===== config.mk =====
export PLATFORM = asap7
export DESIGN_NAME = pulse_scheduler_flat
export DESIGN_NICKNAME = d
export VERILOG_FILES = /design/src/rtl/pulse_scheduler_if.sv /design/src/rtl/pulse_scheduler.sv /design/src/flat_wrapper.sv
export SDC_FILE = /design/constraint.sdc
export NUM_CORES = 1
export LEC_CHECK = 0
export ABC_AREA = 0
export BUFFER_PORTS_ARGS = -buffer_cell BUFx2_ASAP7_75t_R
export CAP_MARGIN = 20
export CELL_PAD_IN_SITES_DETAIL_PLACEMENT = 0
export CELL_PAD_IN_SITES_GLOBAL_PLACEMENT = 2
export CORE_MARGIN = 1
export CORE_UTILIZATION = 36
export CORNER = TC
export DETAILED_ROUTE_END_ITERATION = 6
export GPL_TIMING_DRIVEN = 0
export PLACE_DENSITY = 0.79
export RECOVER_POWER = 50
export SLEW_MARGIN = 15
export SYNTH_ARGS = -nofsm -noshare
export SYNTH_HDL_FRONTEND = slang
export SYNTH_SLANG_ARGS = --single-unit

===== constraint.sdc =====
# times in ps, capacitances in fF
create_clock -name clock -period 440 [get_ports clock]
set_clock_uncertainty 10 [all_clocks]
set_input_delay 44 -clock clock [delete_from_list [all_inputs] [get_ports clock]]
set_output_delay 44 -clock clock [all_outputs]
set_load 1 [all_outputs]

===== src/rtl/pulse_scheduler_if.sv =====
`default_nettype none
// +--------------------------------------------------------------------------+
// | Module   : pulse_scheduler_if                                            |
// | Purpose  : Request/config bundle and shared pulse outputs between the    |
// |            requesters (master side) and pulse_scheduler (slave side).    |
// | Revision : 1.0  initial release                                          |
// +--------------------------------------------------------------------------+
interface pulse_scheduler_if #(
  parameter int NREQ  = 4,
  parameter int DIV_W = 4,
  parameter int CNT_W = 4
);
  // Requester side: level requests plus packed per-requester configuration.
  logic [NREQ-1:0]       req;
  logic [NREQ*DIV_W-1:0] div_cfg;
  logic [NREQ*CNT_W-1:0] cnt_cfg;

  // Scheduler side: ownership, shared waveform and completion strobes.
  logic [NREQ-1:0]       grant;
  logic                  pulse_out;
  logic                  busy;
  logic [NREQ-1:0]       done;

  modport master (
    output req, div_cfg, cnt_cfg,
    input  grant, pulse_out, busy, done
  );

  modport slave (
    input  req, div_cfg, cnt_cfg,
    output grant, pulse_out, busy, done
  );
endinterface
`default_nettype wire


===== src/rtl/pulse_scheduler.sv =====
`default_nettype none
// +--------------------------------------------------------------------------+
// | Module   : pulse_scheduler                                               |
// | Purpose  : Shares one divide-by-D pulse generator among NREQ requesters. |
// |            A granted requester gets exactly cnt full periods of 2*D      |
// |            cycles on pulse_out, then a one-cycle done strobe.            |
// | Option   : PULSE_SCHED_FIXPRIO_EN - fixed priority (lowest index wins)   |
// |            instead of the default round-robin arbitration.               |
// | Revision : 1.0  initial release                                          |
// +--------------------------------------------------------------------------+
module pulse_scheduler #(
  parameter int NREQ  = 4,
  parameter int DIV_W = 4,
  parameter int CNT_W = 4
) (
  input  wire logic        clock,
  input  wire logic        reset_n,
  pulse_scheduler_if.slave bus
);

  // Requester index width; at least one bit even for tiny NREQ.
  localparam int IDX_W = (NREQ > 1) ? $clog2(NREQ) : 1;

  typedef enum logic [1:0] {
    S_IDLE = 2'd0,
    S_RUN  = 2'd1,
    S_DONE = 2'd2
  } state_t;

  // ---------------------------------------------------------------------
  // State and datapath registers with their next-state values
  // ---------------------------------------------------------------------
  state_t            r_state,   w_state_nxt;
  logic [NREQ-1:0]   r_grant,   w_grant_nxt;
  logic [NREQ-1:0]   r_done,    w_done_nxt;
  logic              r_pulse,   w_pulse_nxt;
  logic [DIV_W-1:0]  r_div_cnt, w_div_cnt_nxt;
  logic [CNT_W:0]    r_tog_cnt, w_tog_cnt_nxt;
  logic [DIV_W-1:0]  r_div,     w_div_nxt;
  logic [CNT_W-1:0]  r_cnt,     w_cnt_nxt;
  logic [IDX_W-1:0]  r_owner,   w_owner_nxt;
`ifdef PULSE_SCHED_FIXPRIO_EN
  // Fixed priority needs no rotating pointer.
`else
  logic [IDX_W-1:0]  r_rr,      w_rr_nxt;
`endif

  // ---------------------------------------------------------------------
  // Arbitration and run-time helper signals
  // ---------------------------------------------------------------------
  logic              w_found;
  logic [IDX_W-1:0]  w_sel;
  logic [NREQ-1:0]   w_sel_oh;
  logic [DIV_W-1:0]  w_sel_div;
  logic [CNT_W-1:0]  w_sel_cnt;
  logic [DIV_W-1:0]  w_div_last;
  logic [CNT_W:0]    w_tog_inc;
  logic [CNT_W:0]    w_tog_target;
  logic              w_owner_req;

`ifdef PULSE_SCHED_FIXPRIO_EN
`else
  // (base + off) mod NREQ, valid for non-power-of-two NREQ as well.
  function automatic logic [IDX_W-1:0] wrap_idx(input int unsigned base,
                                                input int unsigned off);
    int unsigned s;
    s = base + off;
    if (s >= NREQ) begin
      s = s - NREQ;
    end
    return IDX_W'(s);
  endfunction
`endif

  // Pick the winning requester among the currently raised requests.
  always_comb begin
    w_found = 1'b0;
    w_sel   = '0;
    for (int k = 0; k < NREQ; k++) begin
`ifdef PULSE_SCHED_FIXPRIO_EN
      if (!w_found && bus.req[k]) begin
        w_found = 1'b1;
        w_sel   = IDX_W'(k);
      end
`else
      if (!w_found && bus.req[wrap_idx(r_rr, k)]) begin
        w_found = 1'b1;
        w_sel   = wrap_idx(r_rr, k);
      end
`endif
    end
  end

  // Winner one-hot and its configuration fields, sampled only on grant.
  assign w_sel_oh  = NREQ'(1) << w_sel;
  assign w_sel_div = bus.div_cfg[int'(w_sel)*DIV_W +: DIV_W];
  assign w_sel_cnt = bus.cnt_cfg[int'(w_sel)*CNT_W +: CNT_W];

  // A latched divisor of zero behaves as one, so the last count is 0.
  assign w_div_last   = (r_div == '0) ? '0 : (r_div - DIV_W'(1));
  assign w_tog_inc    = r_tog_cnt + (CNT_W+1)'(1);
  // Two toggles per full period; extra bit keeps 2*cnt from overflowing.
  assign w_tog_target = {r_cnt, 1'b0};
  assign w_owner_req  = bus.req[r_owner];

  // Next-state, ownership and pulse generation decisions.
  always_comb begin
    w_state_nxt   = r_state;
    w_grant_nxt   = r_grant;
    w_done_nxt    = '0;
    w_pulse_nxt   = r_pulse;
    w_div_cnt_nxt = r_div_cnt;
    w_tog_cnt_nxt = r_tog_cnt;
    w_div_nxt     = r_div;
    w_cnt_nxt     = r_cnt;
    w_owner_nxt   = r_owner;
`ifdef PULSE_SCHED_FIXPRIO_EN
`else
    w_rr_nxt      = r_rr;
`endif

    case (r_state)
      S_IDLE: begin
        if (w_found) begin
          w_owner_nxt   = w_sel;
          w_div_nxt     = w_sel_div;
          w_cnt_nxt     = w_sel_cnt;
          w_grant_nxt   = w_sel_oh;
          w_div_cnt_nxt = '0;
          w_tog_cnt_nxt = '0;
          w_pulse_nxt   = 1'b0;
          if (w_sel_cnt == '0) begin
            // Zero periods requested: grant and complete in one cycle.
            w_state_nxt = S_DONE;
            w_done_nxt  = w_sel_oh;
          end else begin
            w_state_nxt = S_RUN;
          end
        end
      end

      S_RUN: begin
        if (!w_owner_req) begin
          // Owner gave up: truncate the waveform, no completion strobe,
          // and pass priority on exactly as a completed run would.
          w_state_nxt   = S_IDLE;
          w_grant_nxt   = '0;
          w_pulse_nxt   = 1'b0;
          w_div_cnt_nxt = '0;
          w_tog_cnt_nxt = '0;
`ifdef PULSE_SCHED_FIXPRIO_EN
`else
          w_rr_nxt      = wrap_idx(r_owner, 1);
`endif
        end else if (r_div_cnt == w_div_last) begin
          w_div_cnt_nxt = '0;
          w_pulse_nxt   = ~r_pulse;
          w_tog_cnt_nxt = w_tog_inc;
          if (w_tog_inc == w_tog_target) begin
            // Even number of toggles, so the waveform ends low here.
            w_state_nxt = S_DONE;
            w_done_nxt  = r_grant;
            w_pulse_nxt = 1'b0;
          end
        end else begin
          w_div_cnt_nxt = r_div_cnt + DIV_W'(1);
        end
      end

      S_DONE: begin
        w_state_nxt   = S_IDLE;
        w_grant_nxt   = '0;
        w_div_cnt_nxt = '0;
        w_tog_cnt_nxt = '0;
`ifdef PULSE_SCHED_FIXPRIO_EN
`else
        w_rr_nxt      = wrap_idx(r_owner, 1);
`endif
      end

      default: begin
        w_state_nxt   = S_IDLE;
        w_grant_nxt   = '0;
        w_pulse_nxt   = 1'b0;
        w_div_cnt_nxt = '0;
        w_tog_cnt_nxt = '0;
      end
    endcase
  end

  // State register; reset takes effect immediately, truncating any pulse.
  always_ff @(posedge clock or negedge reset_n) begin
    if (!reset_n) begin
      r_state   <= S_IDLE;
      r_grant   <= '0;
      r_done    <= '0;
      r_pulse   <= 1'b0;
      r_div_cnt <= '0;
      r_tog_cnt <= '0;
      r_div     <= '0;
      r_cnt     <= '0;
      r_owner   <= '0;
`ifdef PULSE_SCHED_FIXPRIO_EN
`else
      r_rr      <= '0;
`endif
    end else begin
      r_state   <= w_state_nxt;
      r_grant   <= w_grant_nxt;
      r_done    <= w_done_nxt;
      r_pulse   <= w_pulse_nxt;
      r_div_cnt <= w_div_cnt_nxt;
      r_tog_cnt <= w_tog_cnt_nxt;
      r_div     <= w_div_nxt;
      r_cnt     <= w_cnt_nxt;
      r_owner   <= w_owner_nxt;
`ifdef PULSE_SCHED_FIXPRIO_EN
`else
      r_rr      <= w_rr_nxt;
`endif
    end
  end

  // All outputs come straight from registers.
  assign bus.grant     = r_grant;
  assign bus.done      = r_done;
  assign bus.pulse_out = r_pulse;
  assign bus.busy      = (r_state == S_RUN) || (r_state == S_DONE);

endmodule
`default_nettype wire


===== src/flat_wrapper.sv =====
// flat-port wrapper written by rule: the top's interface ports become plain ports
module pulse_scheduler_flat 
#(
  parameter int NREQ  = 4,
  parameter int DIV_W = 4,
  parameter int CNT_W = 4
)
  (clock, reset_n, bus_req, bus_div_cfg, bus_cnt_cfg, bus_grant, bus_pulse_out, bus_busy, bus_done);
  pulse_scheduler_if #(.NREQ(NREQ), .DIV_W(DIV_W), .CNT_W(CNT_W)) bus_i ();
  input  wire logic clock;
  input  wire logic reset_n;
  input wire logic [$bits(bus_i.req)-1:0] bus_req;
  input wire logic [$bits(bus_i.div_cfg)-1:0] bus_div_cfg;
  input wire logic [$bits(bus_i.cnt_cfg)-1:0] bus_cnt_cfg;
  output wire logic [$bits(bus_i.grant)-1:0] bus_grant;
  output wire logic [$bits(bus_i.pulse_out)-1:0] bus_pulse_out;
  output wire logic [$bits(bus_i.busy)-1:0] bus_busy;
  output wire logic [$bits(bus_i.done)-1:0] bus_done;
  assign bus_i.req = bus_req;
  assign bus_i.div_cfg = bus_div_cfg;
  assign bus_i.cnt_cfg = bus_cnt_cfg;
  assign bus_grant = bus_i.grant;
  assign bus_pulse_out = bus_i.pulse_out;
  assign bus_busy = bus_i.busy;
  assign bus_done = bus_i.done;
  pulse_scheduler #(.NREQ(NREQ), .DIV_W(DIV_W), .CNT_W(CNT_W)) u_core (.clock(clock), .reset_n(reset_n), .bus(bus_i));
endmodule

===== asap7_excerpts/config.mk =====
# Some lines of asap7/config.mk
# The design's config.mk overrides what is set with ?=.
export DONT_USE_CELLS          = *x1p*_ASAP7* *xp*_ASAP7*
export DONT_USE_CELLS          += SDF* ICG*
export MIN_ROUTING_LAYER       ?= M2
export MIN_CLK_ROUTING_LAYER   ?= M4
export MAX_ROUTING_LAYER       ?= M7

===== asap7_excerpts/tech.lef =====
# Some lines of asap7/lef/asap7_tech_1x_201209.lef
LAYER M1
  TYPE ROUTING ;
  DIRECTION VERTICAL ;
  PITCH 0.036 ;
  WIDTH 0.018 ;
END M1
LAYER M2
  TYPE ROUTING ;
  DIRECTION HORIZONTAL ;
  WIDTH 0.018 ;
  PITCH 0.045 0.036 ;
END M2
LAYER M3
  TYPE ROUTING ;
  DIRECTION VERTICAL ;
  PITCH 0.036 ;
  WIDTH 0.018 ;
END M3
LAYER M4
  TYPE ROUTING ;
  DIRECTION HORIZONTAL ;
  PITCH 0.048 ;
  WIDTH 0.024 ;
END M4
LAYER M5
  TYPE ROUTING ;
  DIRECTION VERTICAL ;
  PITCH 0.048 ;
  WIDTH 0.024 ;
END M5
LAYER M6
  TYPE ROUTING ;
  DIRECTION HORIZONTAL ;
  PITCH 0.064 ;
  WIDTH 0.032 ;
END M6
LAYER M7
  TYPE ROUTING ;
  DIRECTION VERTICAL ;
  PITCH 0.064 ;
  WIDTH 0.032 ;
  TYPE ROUTING ;
  DIRECTION VERTICAL ;
END M7
# Some lines of asap7/lef/asap7sc7p5t_28_R_1x_220121a.lef
SITE asap7sc7p5t
  CLASS CORE ;
  SIZE 0.054 BY 0.270 ;
END asap7sc7p5t

===== asap7_excerpts/setRC.tcl =====
# Some lines of asap7/setRC.tcl
# kohm/um and fF/um, for estimates until the routed wires are extracted.
set_layer_rc -layer M2 -resistance 4.62311E-02 -capacitance 1.84542E-01
set_layer_rc -layer M3 -resistance 3.63251E-02 -capacitance 1.53955E-01
set_layer_rc -layer M4 -resistance 2.03083E-02 -capacitance 1.89434E-01
set_layer_rc -layer M5 -resistance 1.93005E-02 -capacitance 1.71593E-01
set_layer_rc -layer M6 -resistance 1.18619E-02 -capacitance 1.76146E-01
set_layer_rc -layer M7 -resistance 1.25311E-02 -capacitance 1.47030E-01
set_wire_rc -signal -resistance 3.23151E-02 -capacitance 1.73323E-01
set_wire_rc -clock -resistance 5.13971E-02 -capacitance 1.44549E-01

===== asap7_excerpts/cells.lib =====
/* Excerpt of the cell library that the flow read, with its values unchanged. It holds, for a
   selection of cell families, the type with the most total area after synthesis (run 1). Some cells
   of the worst setup path after layout (run 1) are included. Delay tables are given for some arcs
   of that path, cut to the rows and columns near its slews and loads. Where several tables fit an
   arc's edges, the slowest sets its delay; tables that set no delay on this path are left out. The
   other tables are samples, cut to their first index points. Units and nominal conditions, the same
   in each file, are given once. Other cells, attributes and tables are omitted. */
/* asap7/lib/NLDM/asap7sc7p5t_AO_RVT_TT_nldm_211120.lib.gz */
library (asap7sc7p5t_AO_RVT_TT_nldm_211120) {
  delay_model : table_lookup;
  capacitive_load_unit (1,ff);
  leakage_power_unit : "1pW";
  time_unit : "1ps";
  voltage_unit : "1V";
  nom_temperature : 25;
  nom_voltage : 0.7;
  operating_conditions (PVT_0P7V_25C) {
    process : 1;
    temperature : 25;
    voltage : 0.7;
  }
  lu_table_template (delay_template_7x7_x1) {
    variable_1 : input_net_transition;
    variable_2 : total_output_net_capacitance;
  }
  power_lut_template (power_template_7x7_x1) {
    variable_1 : input_transition_time;
    variable_2 : total_output_net_capacitance;
  }
  cell (AO21x1_ASAP7_75t_R) {
    area : 0.08748;
    leakage_power () {
      value : 121.333;
    }
    pin (Y) {
      direction : output;
      function : "(A1 * A2) + (B)";
      internal_power () {
        related_pin : "B";
        when : "(!A1 * !A2)";
        rise_power (power_template_7x7_x1) {
          index_1 ("5, 10, 20");
          index_2 ("0.72, 1.44, 2.88");
          values ( \
            "0.101072, 0.105126, 0.108445", \
            "0.096912, 0.100737, 0.104178", \
            "0.092836, 0.0960597, 0.100402" \
          );
        }
      }
    }
    pin (A1) {
      direction : input;
      capacitance : 0.556025;
    }
    pin (A2) {
      direction : input;
      capacitance : 0.57002;
    }
    pin (B) {
      direction : input;
      capacitance : 0.570737;
    }
  }
  cell (AO32x1_ASAP7_75t_R) {
    area : 0.11664;
    pin (Y) {
      direction : output;
      function : "(A1 * A2 * A3) + (B1 * B2)";
      timing () {
        related_pin : "B2";
        timing_sense : positive_unate;
        timing_type : combinational;
        when : "(A1 * A2 * !A3 * B1)";
        cell_fall (delay_template_7x7_x1) {
          index_1 ("5, 10, 20");
          index_2 ("0.72, 1.44");
          values ( \
            "28.6414, 32.1138", \
            "30.1156, 33.5554", \
            "33.2229, 36.674" \
          );
        }
      }
    }
    pin (A1) {
      direction : input;
      capacitance : 0.502399;
    }
    pin (A2) {
      direction : input;
      capacitance : 0.416872;
    }
    pin (A3) {
      direction : input;
      capacitance : 0.465327;
    }
    pin (B1) {
      direction : input;
      capacitance : 0.443051;
    }
    pin (B2) {
      direction : input;
      capacitance : 0.401133;
    }
  }
}
/* asap7/lib/NLDM/asap7sc7p5t_INVBUF_RVT_TT_nldm_220122.lib.gz */
library (asap7sc7p5t_INVBUF_RVT_TT_nldm_211120) {
  lu_table_template (delay_template_7x7_x1) {
    variable_1 : input_net_transition;
    variable_2 : total_output_net_capacitance;
  }
  cell (BUFx6f_ASAP7_75t_R) {
    area : 0.1458;
    pin (Y) {
      direction : output;
      function : "A";
      timing () {
        related_pin : "A";
        timing_sense : positive_unate;
        timing_type : combinational;
        cell_fall (delay_template_7x7_x1) {
          index_1 ("10, 20");
          index_2 ("2.88, 5.76, 11.52");
          values ( \
            "17.6858, 19.9362, 23.7036", \
            "21.2604, 23.4789, 27.2467" \
          );
        }
      }
    }
    pin (A) {
      direction : input;
      capacitance : 1.20287;
    }
  }
  cell (INVx1_ASAP7_75t_R) {
    area : 0.04374;
    pin (Y) {
      direction : output;
      function : "!A";
      timing () {
        related_pin : "A";
        timing_sense : negative_unate;
        timing_type : combinational;
        cell_fall (delay_template_7x7_x1) {
          index_1 ("40, 80");
          index_2 ("1.44, 2.88");
          values ( \
            "17.8226, 24.5832", \
            "23.7179, 33.1966" \
          );
        }
      }
    }
    pin (A) {
      direction : input;
      capacitance : 0.619928;
    }
  }
}
/* asap7/lib/NLDM/asap7sc7p5t_OA_RVT_TT_nldm_211120.lib.gz */
library (asap7sc7p5t_OA_RVT_TT_nldm_211120) {
  lu_table_template (delay_template_7x7_x1) {
    variable_1 : input_net_transition;
    variable_2 : total_output_net_capacitance;
  }
  cell (OAI21x1_ASAP7_75t_R) {
    area : 0.11664;
    pin (Y) {
      direction : output;
      function : "(!A1 * !A2) + (!B)";
      timing () {
        related_pin : "B";
        timing_sense : negative_unate;
        timing_type : combinational;
        when : "(!A1 * A2)";
        cell_rise (delay_template_7x7_x1) {
          index_1 ("10, 20, 40");
          index_2 ("0.72, 1.44");
          values ( \
            "7.60253, 9.22537", \
            "10.0604, 12.2765", \
            "13.3827, 16.5399" \
          );
        }
      }
    }
    pin (A1) {
      direction : input;
      capacitance : 1.1124;
    }
    pin (A2) {
      direction : input;
      capacitance : 0.952497;
    }
    pin (B) {
      direction : input;
      capacitance : 1.25069;
    }
  }
}
/* asap7/lib/NLDM/asap7sc7p5t_SEQ_RVT_TT_nldm_220123.lib */
library (asap7sc7p5t_SEQ_RVT_TT_nldm_220123) {
  lu_table_template (delay_template_7x7) {
    variable_1 : input_net_transition;
    variable_2 : total_output_net_capacitance;
  }
  power_lut_template (passive_power_template_7x1) {
    variable_1 : input_transition_time;
  }
  cell (DFFASRHQNx1_ASAP7_75t_R) {
    area : 0.37908;
    leakage_power () {
      value : 288.555;
    }
    pin (QN) {
      direction : output;
      function : "IQN";
      timing () {
        related_pin : "CLK";
        timing_sense : non_unate;
        timing_type : rising_edge;
        cell_rise (delay_template_7x7) {
          index_1 ("20, 40");
          index_2 ("2.88, 5.76");
          values ( \
            "70.0939, 84.197", \
            "75.668, 89.7751" \
          );
        }
      }
    }
    pin (CLK) {
      direction : input;
      capacitance : 0.462899;
      internal_power () {
        when : "(!D * !RESETN * !SETN * !QN)";
        rise_power (passive_power_template_7x1) {
          index_1 ("5, 10");
          values ( \
            "0.267014, 0.264108" \
          );
        }
      }
    }
    pin (D) {
      direction : input;
      capacitance : 0.561679;
    }
    pin (RESETN) {
      direction : input;
      capacitance : 0.73979;
    }
    pin (SETN) {
      direction : input;
      capacitance : 1.07945;
    }
    ff (IQN,IQNN) {
      clear : "!SETN";
      clocked_on : "CLK";
      next_state : "!D";
      preset : "!RESETN";
    }
  }
}
/* asap7/lib/NLDM/asap7sc7p5t_SIMPLE_RVT_TT_nldm_211120.lib.gz */
library (asap7sc7p5t_SIMPLE_RVT_TT_nldm_211120) {
  lu_table_template (delay_template_7x7_x1) {
    variable_1 : input_net_transition;
    variable_2 : total_output_net_capacitance;
  }
  cell (AND2x2_ASAP7_75t_R) {
    area : 0.08748;
    leakage_power () {
      value : 149.786;
    }
    pin (Y) {
      direction : output;
      function : "(A * B)";
    }
    pin (A) {
      direction : input;
      capacitance : 0.483326;
    }
    pin (B) {
      direction : input;
      capacitance : 0.526322;
    }
  }
  cell (OR4x1_ASAP7_75t_R) {
    area : 0.10206;
    pin (Y) {
      direction : output;
      function : "(A) + (B) + (C) + (D)";
      timing () {
        related_pin : "D";
        timing_sense : positive_unate;
        timing_type : combinational;
        cell_fall (delay_template_7x7_x1) {
          index_1 ("10, 20, 40");
          index_2 ("0.72, 1.44, 2.88");
          values ( \
            "37.6846, 41.7428, 48.3407", \
            "39.549, 43.6281, 50.2253", \
            "42.9612, 47.0284, 53.5922" \
          );
        }
      }
    }
    pin (A) {
      direction : input;
      capacitance : 0.596175;
    }
    pin (B) {
      direction : input;
      capacitance : 0.551855;
    }
    pin (C) {
      direction : input;
      capacitance : 0.547777;
    }
    pin (D) {
      direction : input;
      capacitance : 0.567232;
    }
  }
}

### After elaboration in Yosys (flattened, before gate mapping)

Index checks and enable logic that the tools add are counted.
W data, S select, Z words.

* output and inout bits: 10
* logic and storage cells: 116
* register bits after elaboration: 32
* input bits: 38

* reduce and logical (&&, ||, !) cells: 17
* muxes and demuxes: 54
* $lt $le $gt $ge: 10
* bitwise logic cells: 2
* eq/ne operators: 8
* shift-type cells: 3
* add/sub/neg operators: 12

Operators by type and width (number)
* $mux W4: 11
* $shiftx A16 B5 Y4: 2
* $mux W2: 15
* $pmux W4 S2: 3
* $lt A2 B3 Y1 const B: 5
* $mux W5: 3
* $mux W1: 13
* $ge A3 B3 Y1 const B: 4
* $bmux W1 S2: 5
* $pmux W5 S2: 1
* $sub A2 B1 Y2 const B: 5
* $logic_not A4 Y1: 2
* $pmux W2 S2: 2
* $reduce_and A2 Y1: 4
* $add A2 B1 Y3 const B: 2
* $add A2 B2 Y3 const B: 2
* $ne A3 B3 Y1 const B: 2
* $reduce_and A3 Y1: 2
* $add A5 B1 Y5 const B: 1
* $eq A5 B5 Y1: 1
* $add A4 B1 Y4 const B: 1
* $eq A4 B4 Y1: 1
* $shl A1 B2 Y4 const A: 1
* $sub A4 B1 Y4 const B: 1
* other kinds (12): 17

### Logic depth before layout (Yosys ltp)

Gate-level depths: netlist (run 1).

* depth after elaboration: 19
* mapped depth: 10

### Worst setup path after synthesis (run 1)

No wires, ideal clock.

* kind: register to register
* start: register u_core.r_div[2]
* end: register u_core.r_pulse (netlist: u_core.bus.pulse_out)
* required time: 404.9 ps
* path slack: 92.7 ps
* library setup time: 25.1 ps
* clock period less this slack: 347.3 ps
* arrival time: 312.1 ps
* cell stages (with the launch flop): 10
* path buffers: 2
* path through: DFFASRHQNx1 -> INVx1 -> OR5x1 -> AO21x1 -> AO32x1 -> BUFx6f -> AO21x1 -> BUFx6f -> OR4x1 -> OAI21x1

* cells in the longest elaborated chain, start to end: 5

RTL lines
* start: declaration: line pulse_scheduler.sv:39 `logic [DIV_W-1:0] r_div, w_div_nxt;`
* start signal: assignment: line pulse_scheduler.sv:214 `r_div <= w_div_nxt;`
* $sub A4 B1 Y4 / $logic_not A4 Y1 (equally long branches): line pulse_scheduler.sv:100 `assign w_div_last = (r_div == '0) ? '0 : (r_div - DIV_W'(1));`
* $mux W4 *: line pulse_scheduler.sv:100
* $eq A4 B4 Y1 *: line pulse_scheduler.sv:155 `end else if (r_div_cnt == w_div_last) begin`
* $ne A3 B3 Y1 (no line) *
* $reduce_and A3 Y1 (no line) *
* end signal: assignment: line pulse_scheduler.sv:211 `r_pulse <= w_pulse_nxt;`
* end: declaration: line pulse_scheduler.sv:36 `logic r_pulse, w_pulse_nxt;`

Mark *: on every way between the ends. The rest lies on a longest branch, timed or not.
A chain may end at the register's enable or synchronous reset.

### Worst setup path after layout (run 1)

Same ends and word-level chain as after synthesis.

### Use of the excerpt's cells after synthesis (run 1)

Cells by type
* DFFASRHQNx1: number 32, total area 12.131 sq um
* AO21x1: number 31, total area 2.712 sq um
* AND2x2: number 26, total area 2.274 sq um
* INVx1: number 29, total area 1.268 sq um
* AO32x1: number 10, total area 1.166 sq um
* OAI21x1: number 7, total area 0.816 sq um
* OR4x1: number 7, total area 0.714 sq um
* BUFx6f: number 4, total area 0.583 sq um
* other types (30): number 102, total area 11.227 sq um
* all cells: number 248, total area 32.892 sq um

### Worst setup path after layout (run 1), arc by arc

With extracted wires. A load is pins plus wire; the timer also models wire resistance, so a delay can differ from the table's value at that load.

* kind: register to register
* launch clock arrival: 51.7 ps

Arc by arc
* DFFASRHQNx1: timing arc CLK -> QN, edge in and out rise -> rise, wire delay to the input 0.0 ps, input slew 34.5 ps, fanout 6, load capacitance 5.52 fF, arc delay 86.6 ps
* INVx1: timing arc A -> Y, edge in and out rise -> fall, wire delay to the input 0.8 ps, input slew 63.2 ps, fanout 3, load capacitance 2.00 fF, arc delay 24.4 ps
* OR5x1: timing arc D -> Y, edge in and out fall -> fall, wire delay to the input 0.1 ps, input slew 28.4 ps, fanout 1, load capacitance 0.64 fF, arc delay 48.8 ps
* AO21x1: timing arc A2 -> Y, edge in and out fall -> fall, wire delay to the input 0.0 ps, input slew 15.6 ps, fanout 2, load capacitance 1.61 fF, arc delay 25.6 ps
* AO32x1: timing arc B2 -> Y, edge in and out fall -> fall, wire delay to the input 0.1 ps, input slew 15.9 ps, fanout 1, load capacitance 1.27 fF, arc delay 34.5 ps
* BUFx6f: timing arc A -> Y, edge in and out fall -> fall, wire delay to the input 0.1 ps, input slew 15.5 ps, fanout 6, load capacitance 5.40 fF, arc delay 21.4 ps
* AO21x1: timing arc A1 -> Y, edge in and out fall -> fall, wire delay to the input 0.4 ps, input slew 11.3 ps, fanout 1, load capacitance 1.22 fF, arc delay 23.7 ps
* BUFx6f: timing arc A -> Y, edge in and out fall -> fall, wire delay to the input 0.0 ps, input slew 13.8 ps, fanout 9, load capacitance 7.29 fF, arc delay 21.7 ps
* OR4x1: timing arc D -> Y, edge in and out fall -> fall, wire delay to the input 0.3 ps, input slew 14.1 ps, fanout 1, load capacitance 1.37 fF, arc delay 42.1 ps
* OAI21x1: timing arc B -> Y, edge in and out fall -> rise, wire delay to the input 0.1 ps, input slew 18.9 ps, fanout 1, load capacitance 0.77 fF, arc delay 9.9 ps

* arrival time: 392.5 ps
* required time: 462.6 ps
* path slack: 70.0 ps

==> impl_metrics.tcl, run 1 <==
set metrics [dict create \
    worstPathArrival_ps 393 \
    timing.rr.end "u_core.bus.pulse_out$_DFFE_PN0P_" \
    first_iter_violations 49 \
    vdd_drop_max_mv 2.64 \
    portBuffers 46 \
    wl_m2_um 290 \
    via_per_inst 6.39 \
    routed_wl_um 721 \
    ctsResizeCount 0 \
    leakagePower_uw 0.0280 \
    wl_m3_um 348 \
    ys_warn_count 1 \
    syn_to_final_growth_pct 23.4 \
    grt_max_degree 33 \
    path_class "reg2reg" \
    holdCritPathClass "in2async" \
    finalWeightedCongestion 0.512 \
    status "finished, final reports clean" \
    grt.overflow.total 0 \
    grt_util_all_layers_pct 6.68 \
    use_m3_pct 13.3 \
    dieArea_um2 134 \
    drv_cap 0 \
    wl_m4_um 56 \
    slew_headroom_pct 53.1 \
    syn_avg_cell_area_um2 0.133 \
    syn_inst 248 \
    clock-root-buffer "BUFx2" \
    r2r_start "u_core.r_div[2]$_DFFE_PN0P_" \
    boundaryPins 48 \
    numClockSinks 32 \
    drt_pre_antenna_iters 4 \
    hold_violations 0 \
    synth_seq_cells 32 \
    startpoint_type "flop" \
    core_area_um2 89.8 \
    htreeDepth 2 \
    grt_pass1_vias 2468 \
    setup_slack_ps 70.0 \
    dpl-instance-area_um2 39.6 \
    clk_path_buf_depth 2 \
    setup_viol 0 \
    crit_fanout 9 \
    syn_area_um2 32.9 \
    start_util_pct 36.6 \
    dp.cells 395 \
    finalNonFillerCells 403 \
    vias 2576 \
    cts_setup_buffers 0 \
    fp.dieW_um 11.6 \
    synth_top_area_share_pct 36.9 \
    ant_nets 0 \
    wire_per_inst_um 1.79 \
    die_h_um 11.6 \
    reg2reg_setup_slack_ps 70 \
    tns_ps 0 \
    critPathCaptureType "flop" \
    worst_pin_slew_ps 150 \
    diodes 0 \
    row_count 35 \
    fin_crit_sh_pct 84.1 \
    cts_buffers 5 \
    globalRoutem2Util_pct 15.2 \
    cp.required_ps 463 \
    stdcell_area_um2 40.6 \
    synth_cell_types 38 \
    period_needed_ps 370 \
    top_usage_layer "M2" \
    worstSkewPairLatency_ps 52 \
    cts_tree "done" \
    fmax_mhz 2700 \
    rsz0062_at_grt "no" \
    drc 0 \
    worst_r2r_path_depth 9 \
    postCtsHoldBufs 0 \
    clk_pin_slew_worst_paths_ps 34 \
    synth.area.top_cells "DFFASRHQNx1, AO21x1, AND2x2" \
    critPathLaunch "u_core.r_div[2]$_DFFE_PN0P_" \
    dp_slack_ps 76.0 \
    final_nets 370 \
    m4_usage_pct 1.90 \
    grt_pass1_wl_mm 1.17 \
    slew_violations 0 \
    power_uw 551 \
    power-per-cell-area_nw_per_um2 13600 \
    final_layout_size_suffix_gt1_share_pct 37.8 \
    yosys.area.top_type "DFFASRHQNx1" \
    ys_seq_area_share_pct 36.9 \
    place_hpwl_um 559 \
]
-- cell type report --
type / count / area [µm²]
buffer: 14 / 1.39
clock buffer: 8 / 0.948
fill: 512 / 49.2
inverter: 31 / 1.43
multi-input combinational: 170 / 17.9
sequential: 32 / 12.1
tap: 70 / 2.04
tie: 32 / 1.40
timing repair buffer: 46 / 3.35
-- cells in the mapped netlist --
library cell  instances
OAI21x1               7
INVx2                 1
AO32x1               10
AO31x2                2
INVx1                29
OA21x2                7
XOR2x2                5
DFFASRHQNx1          32
XNOR2x2               3
OR5x1                 1
TIEHIx1               1
AO22x1                1
OR3x1                 7
OA211x2               4
AOI22x1               3
OR4x1                 7
AO21x1               31
AND3x1                8
AO222x2               3
OR4x2                 1
AND4x1                1
INVx5                 1
OAI22x1               4
AND4x2                2
OR2x2                 2
NAND2x1              12
AND2x2               26
BUFx4f                1
AOI21x1               6
BUFx6f                4
AOI211x1              1
AND5x1                1
BUFx2                 7
BUFx3                 2
AO221x1               1
AO221x2               1
NOR2x1               12
NAND3x1               1
-- critical path: stages (launching register included) --
cell         delay (ps)
DFFASRHQNx1          87
INVx1                24
OR5x1                49
AO21x1               26
AO32x1               35
BUFx6f               21
AO21x1               24
BUFx6f               22
OR4x1                42
OAI21x1              10
-- power by group --
part	leakage [µW]	total, µW	internal (µW)	switching (µW)
combinational	0.0217	345	170	175
sequential	0.00511	138	111	26.9
clock	0.00119	68.3	38.1	30.2
-- sequential cells by signal, summed over array words and instances (netlist names) --
register / count
u_core.r_tog_cnt: 5
u_core.bus.done: 4
u_core.bus.grant: 4
u_core.r_cnt: 4
u_core.r_div: 4
u_core.r_div_cnt: 4
u_core.r_owner: 2
u_core.r_rr: 2
u_core.r_state: 2
u_core.bus.pulse_out: 1
-- layer usage --
metal | part of all wire (%) | vias up
M5 | 3.6 | 0
M1 | - | 1006
M3 | 48 | 131
M4 | 7.8 | 22
M2 | 40 | 1417
M7 | 0 | -
M6 | 0 | 0
-- placed cells by master (no fill, tap or decap), types with 2 or more instances in the layout --
master / count
AND2x2: 26
AND3x1: 8
AND4x2: 2
AO21x1: 31
AO222x2: 3
AO31x2: 2
AO32x1: 10
AOI21x1: 6
AOI22x1: 3
BUFx10: 2
BUFx2: 58
BUFx3: 2
BUFx6f: 4
DFFASRHQNx1: 32
INVx1: 29
NAND2x1: 12
NOR2x1: 12
OA211x2: 4
OA21x2: 7
OAI21x1: 7
OAI22x1: 4
OR2x2: 2
OR3x1: 7
OR4x1: 7
TIEHIx1: 32
XNOR2x2: 3
XOR2x2: 5
-- how the worst max path moves through the flow --
| stage | to | cells past startpoint |
|---|---|---|
| after global routing | u_core.bus.pulse_out$_DFFE_PN0P_ | 9 |
| final | u_core.bus.pulse_out$_DFFE_PN0P_ | 9 |
| after global placement | u_core.bus.pulse_out$_DFFE_PN0P_ | 9 |
| after floorplan | u_core.bus.pulse_out$_DFFE_PN0P_ | 9 |
| after detailed placement | u_core.bus.pulse_out$_DFFE_PN0P_ | 9 |
| after CTS | u_core.bus.pulse_out$_DFFE_PN0P_ | 9 |
-- cell families (layout without fill, tap and decap cells) --
family                    after synthesis  in the layout  share of synthesized area, %
and+or+nand+nor                        81             81                          22.6
AOI/OAI and AO/OA                      81             81                          28.0
DFF                                    32             32                          36.9
other                                   1             32                         0.133
xor gates and xnor gates                8              8                          3.90
buffers and inverters                  45             99                          8.55
-- metrics by stage --
step	util [%]	hold slack [ps]
5_1_grt	45.2	6.55
2_1_floorplan	-	12.8
4_1_cts	45.2	4.58
6_report	45.2	3.26
3_3_place_gp	44.1	58.2
3_5_place_dp	44.1	59.5
Note: power is estimated with default switching activity, not from simulation.
==> run 2, diff against run 1 <==
Settings changed: ABC_AREA 0 to 1, CORE_UTILIZATION 36 to 37, PLACE_DENSITY 0.79 to 0.8.
Clock period 440 ps to 360 ps, I/O delays scaled along.
==> run 2 against run 1 <==
The run now ends with setup timing unresolved. Global-route usage grew 0.14 points. Maximum frequency shrank 5.1%. Final area grew 36%. Critical path depth grew 6. Flip-flop and latch count is the same. Area after synthesis grew 32%. Core utilization grew 3.4 points. Critical path type unchanged. Largest cell class unchanged.
==> impl_metrics.tcl, run 2 <==
set metrics [dict create \
    ys_warn_count 1 \
    syn_area_um2 43.6 \
    crit_fanout 8 \
    synth.area.top_cells "DFFASRHQNx1, NOR2x1, OAI21x1" \
    period_needed_ps 390 \
    via_per_inst 5.72 \
    drt_pre_antenna_iters 3 \
    fp.dieW_um 12.9 \
    drc 0 \
    crit_family "simple AND/OR/NAND/NOR gates" \
    final_layout_size_suffix_gt1_share_pct 31.0 \
    ant_nets 0 \
    row_count 39 \
    grt.overflow.total 0 \
    first_iter_violations 34 \
    slew_violations 0 \
    critPathSlowestCell "DFFASRHQNx1" \
    layout_commonest_cell "INVx1" \
    synth_cell_types 33 \
    startpoint_type "flop" \
    cts_tree "done" \
    routed_wl_um 867 \
    crit_top_cell "NOR2x1" \
    setup_slack_ps -29.9 \
    status "complete, but fails checks" \
    cpPeakStageDelay_ps 62 \
    dieArea_um2 165 \
    start_util_pct 38.3 \
    finalWeightedCongestion 0.532 \
    ys_seq_area_share_pct 27.8 \
    place_hpwl_um 685 \
    syn_avg_cell_area_um2 0.117 \
    rsz0062_at_grt "yes" \
    synthArstFlopShare_pct 100 \
    fin_crit_sh_pct 108 \
    cts_buffers 5 \
    yosysMostFrequentCell "INVx1" \
    diodes 0 \
    grt_util_all_layers_pct 6.83 \
    ys.flop_type "DFFASRHQNx1" \
    clock-root-buffer "BUFx4" \
    holdCritPathClass "in2reg" \
    syn_inst 373 \
    final_nets 528 \
    layout_common_cells "INVx1, NOR2x1, BUFx2" \
    grt_pass1_vias 3126 \
    path_class "reg2reg" \
    dp_slack_ps -54.2 \
    path_buf_inv 3 \
    vias 3257 \
    synthTopCellsByCount "INVx1, NOR2x1, OAI21x1" \
    grt_pass1_wl_mm 1.49 \
    yosys.area.top_type "DFFASRHQNx1" \
    path_cells "BUFx6f, NOR2x1, NOR2x1, NOR2x1, NOR2x1, NAND2x2, NOR2x2, INVx2, OAI21x1, BUFx3, OAI21x1, NAND2x1, NOR2x1, NAND2x2, OAI21x1" \
    wire_per_inst_um 1.52 \
    die_h_um 12.9 \
    numClockSinks 32 \
    critPathCaptureType "flop" \
    hold_violations 0 \
    cp.required_ps 386 \
    violations "setup timing" \
    synth_top_area_share_pct 27.8 \
    htreeDepth 2 \
    synth_seq_cells 32 \
    worst_pin_slew_ps 144 \
    boundaryPins 48 \
    worstSkewPairLatency_ps 54 \
    portBuffers 47 \
    worstPathArrival_ps 416 \
    syn_to_final_growth_pct 26.9 \
    drv_cap 0 \
    core_area_um2 114 \
    fill_cells 671 \
    largest_register_ffs 5 \
    setup_viol 16 \
    fmax_mhz 2560 \
    clk_pin_slew_worst_paths_ps 20 \
    top_register "u_core.r_tog_cnt" \
    holdWs_ps 6.24 \
    clk_path_buf_depth 2 \
    tns_ps -312 \
    slew_headroom_pct 55.0 \
    grt_max_degree 33 \
]
## run 2: cell families after synthesis
group / after synthesis / share of synthesized area, %
buf+inv: 87 / 10.7
compound gates: 106 / 27.6
simple gates: 131 / 27.8
other cells: 1 / 0.100
flops: 32 / 27.8
xor+xnor: 16 / 5.92
## run 2: layout make-up
class / instances / area (µm²) / area share (%)
clock buffers: 8 / 0.831 / 1.50
plain buffers: 12 / 1.55 / 2.79
tie cells: 32 / 1.40 / 2.53
inverters: 75 / 3.44 / 6.22
multi-input cells: 253 / 27.1 / 49.1
well taps: 78 / 2.27 / 4.11
repair buffers: 79 / 6.53 / 11.8
flip-flops and latches: 32 / 12.1 / 21.9
## run 2: metrics by stage
step | instance area [µm²] | util (%) | std cells
final | 55.3 | 48.6 | 569
after global placement | 51.0 | 44.9 | 529
after CTS | 54.5 | 47.9 | 564
after detailed placement | 51.0 | 44.9 | 529
after global routing | 55.3 | 48.6 | 569
after floorplan | 45.3 | - | 404
## run 2: per-layer routing
| metal | vias up | GRT usage (%) | wire length [µm] |
|---|---|---|---|
| M5 | 0 | 1.42 | 21 |
| M4 | 24 | 1.98 | 55 |
| M7 | - | 0 | 0 |
| M2 | 1760 | 17.6 | 395 |
| M6 | 0 | 0 | 0 |
| M3 | 102 | 12.5 | 395 |
| M1 | 1371 | - | - |
## run 2: worst paths after layout
path                                             startpoint                                to  slack (ps)  cells after the start
min in group asynchronous                           reset_n        u_core.r_rr[1]$_DFFE_PN0P_           9                      2
setup reg to reg                 u_core.r_rr[0]$_DFFE_PN0P_      u_core.bus.done[1]$_DFF_PN0_         -30                     15
setup / recovery                 u_core.r_rr[0]$_DFFE_PN0P_      u_core.bus.done[1]$_DFF_PN0_         -30                     15
hold / removal                               bus_div_cfg[6]       u_core.r_div[2]$_DFFE_PN0P_           6                      4
max in group asynchronous                           reset_n      u_core.bus.done[3]$_DFF_PN0_         299                      2
hold reg to reg            u_core.bus.pulse_out$_DFFE_PN0P_  u_core.bus.pulse_out$_DFFE_PN0P_          50                      1
## run 2: what timing repair did
| item | in CTS | in global routing |
|---|---|---|
| setup buffers | 21 | 5 |
| gates cloned | 3 | 0 |
| hold buffers | 3 | 0 |
| resized for setup | 8 | 9 |
| pin swaps | 12 | 4 |
| hold endpoints to repair | 34 | 0 |
| endpoints found under the setup margin | 24 | 20 |
## run 2: worst min-delay path, delay by kind of cell
kind	cells	cell delay, ps
compound gates	2	28
buf+inv	2	22
Power of run 2 is not shown: default switching activity piles up to over one toggle a cycle in this logic, so the estimate is an artifact.
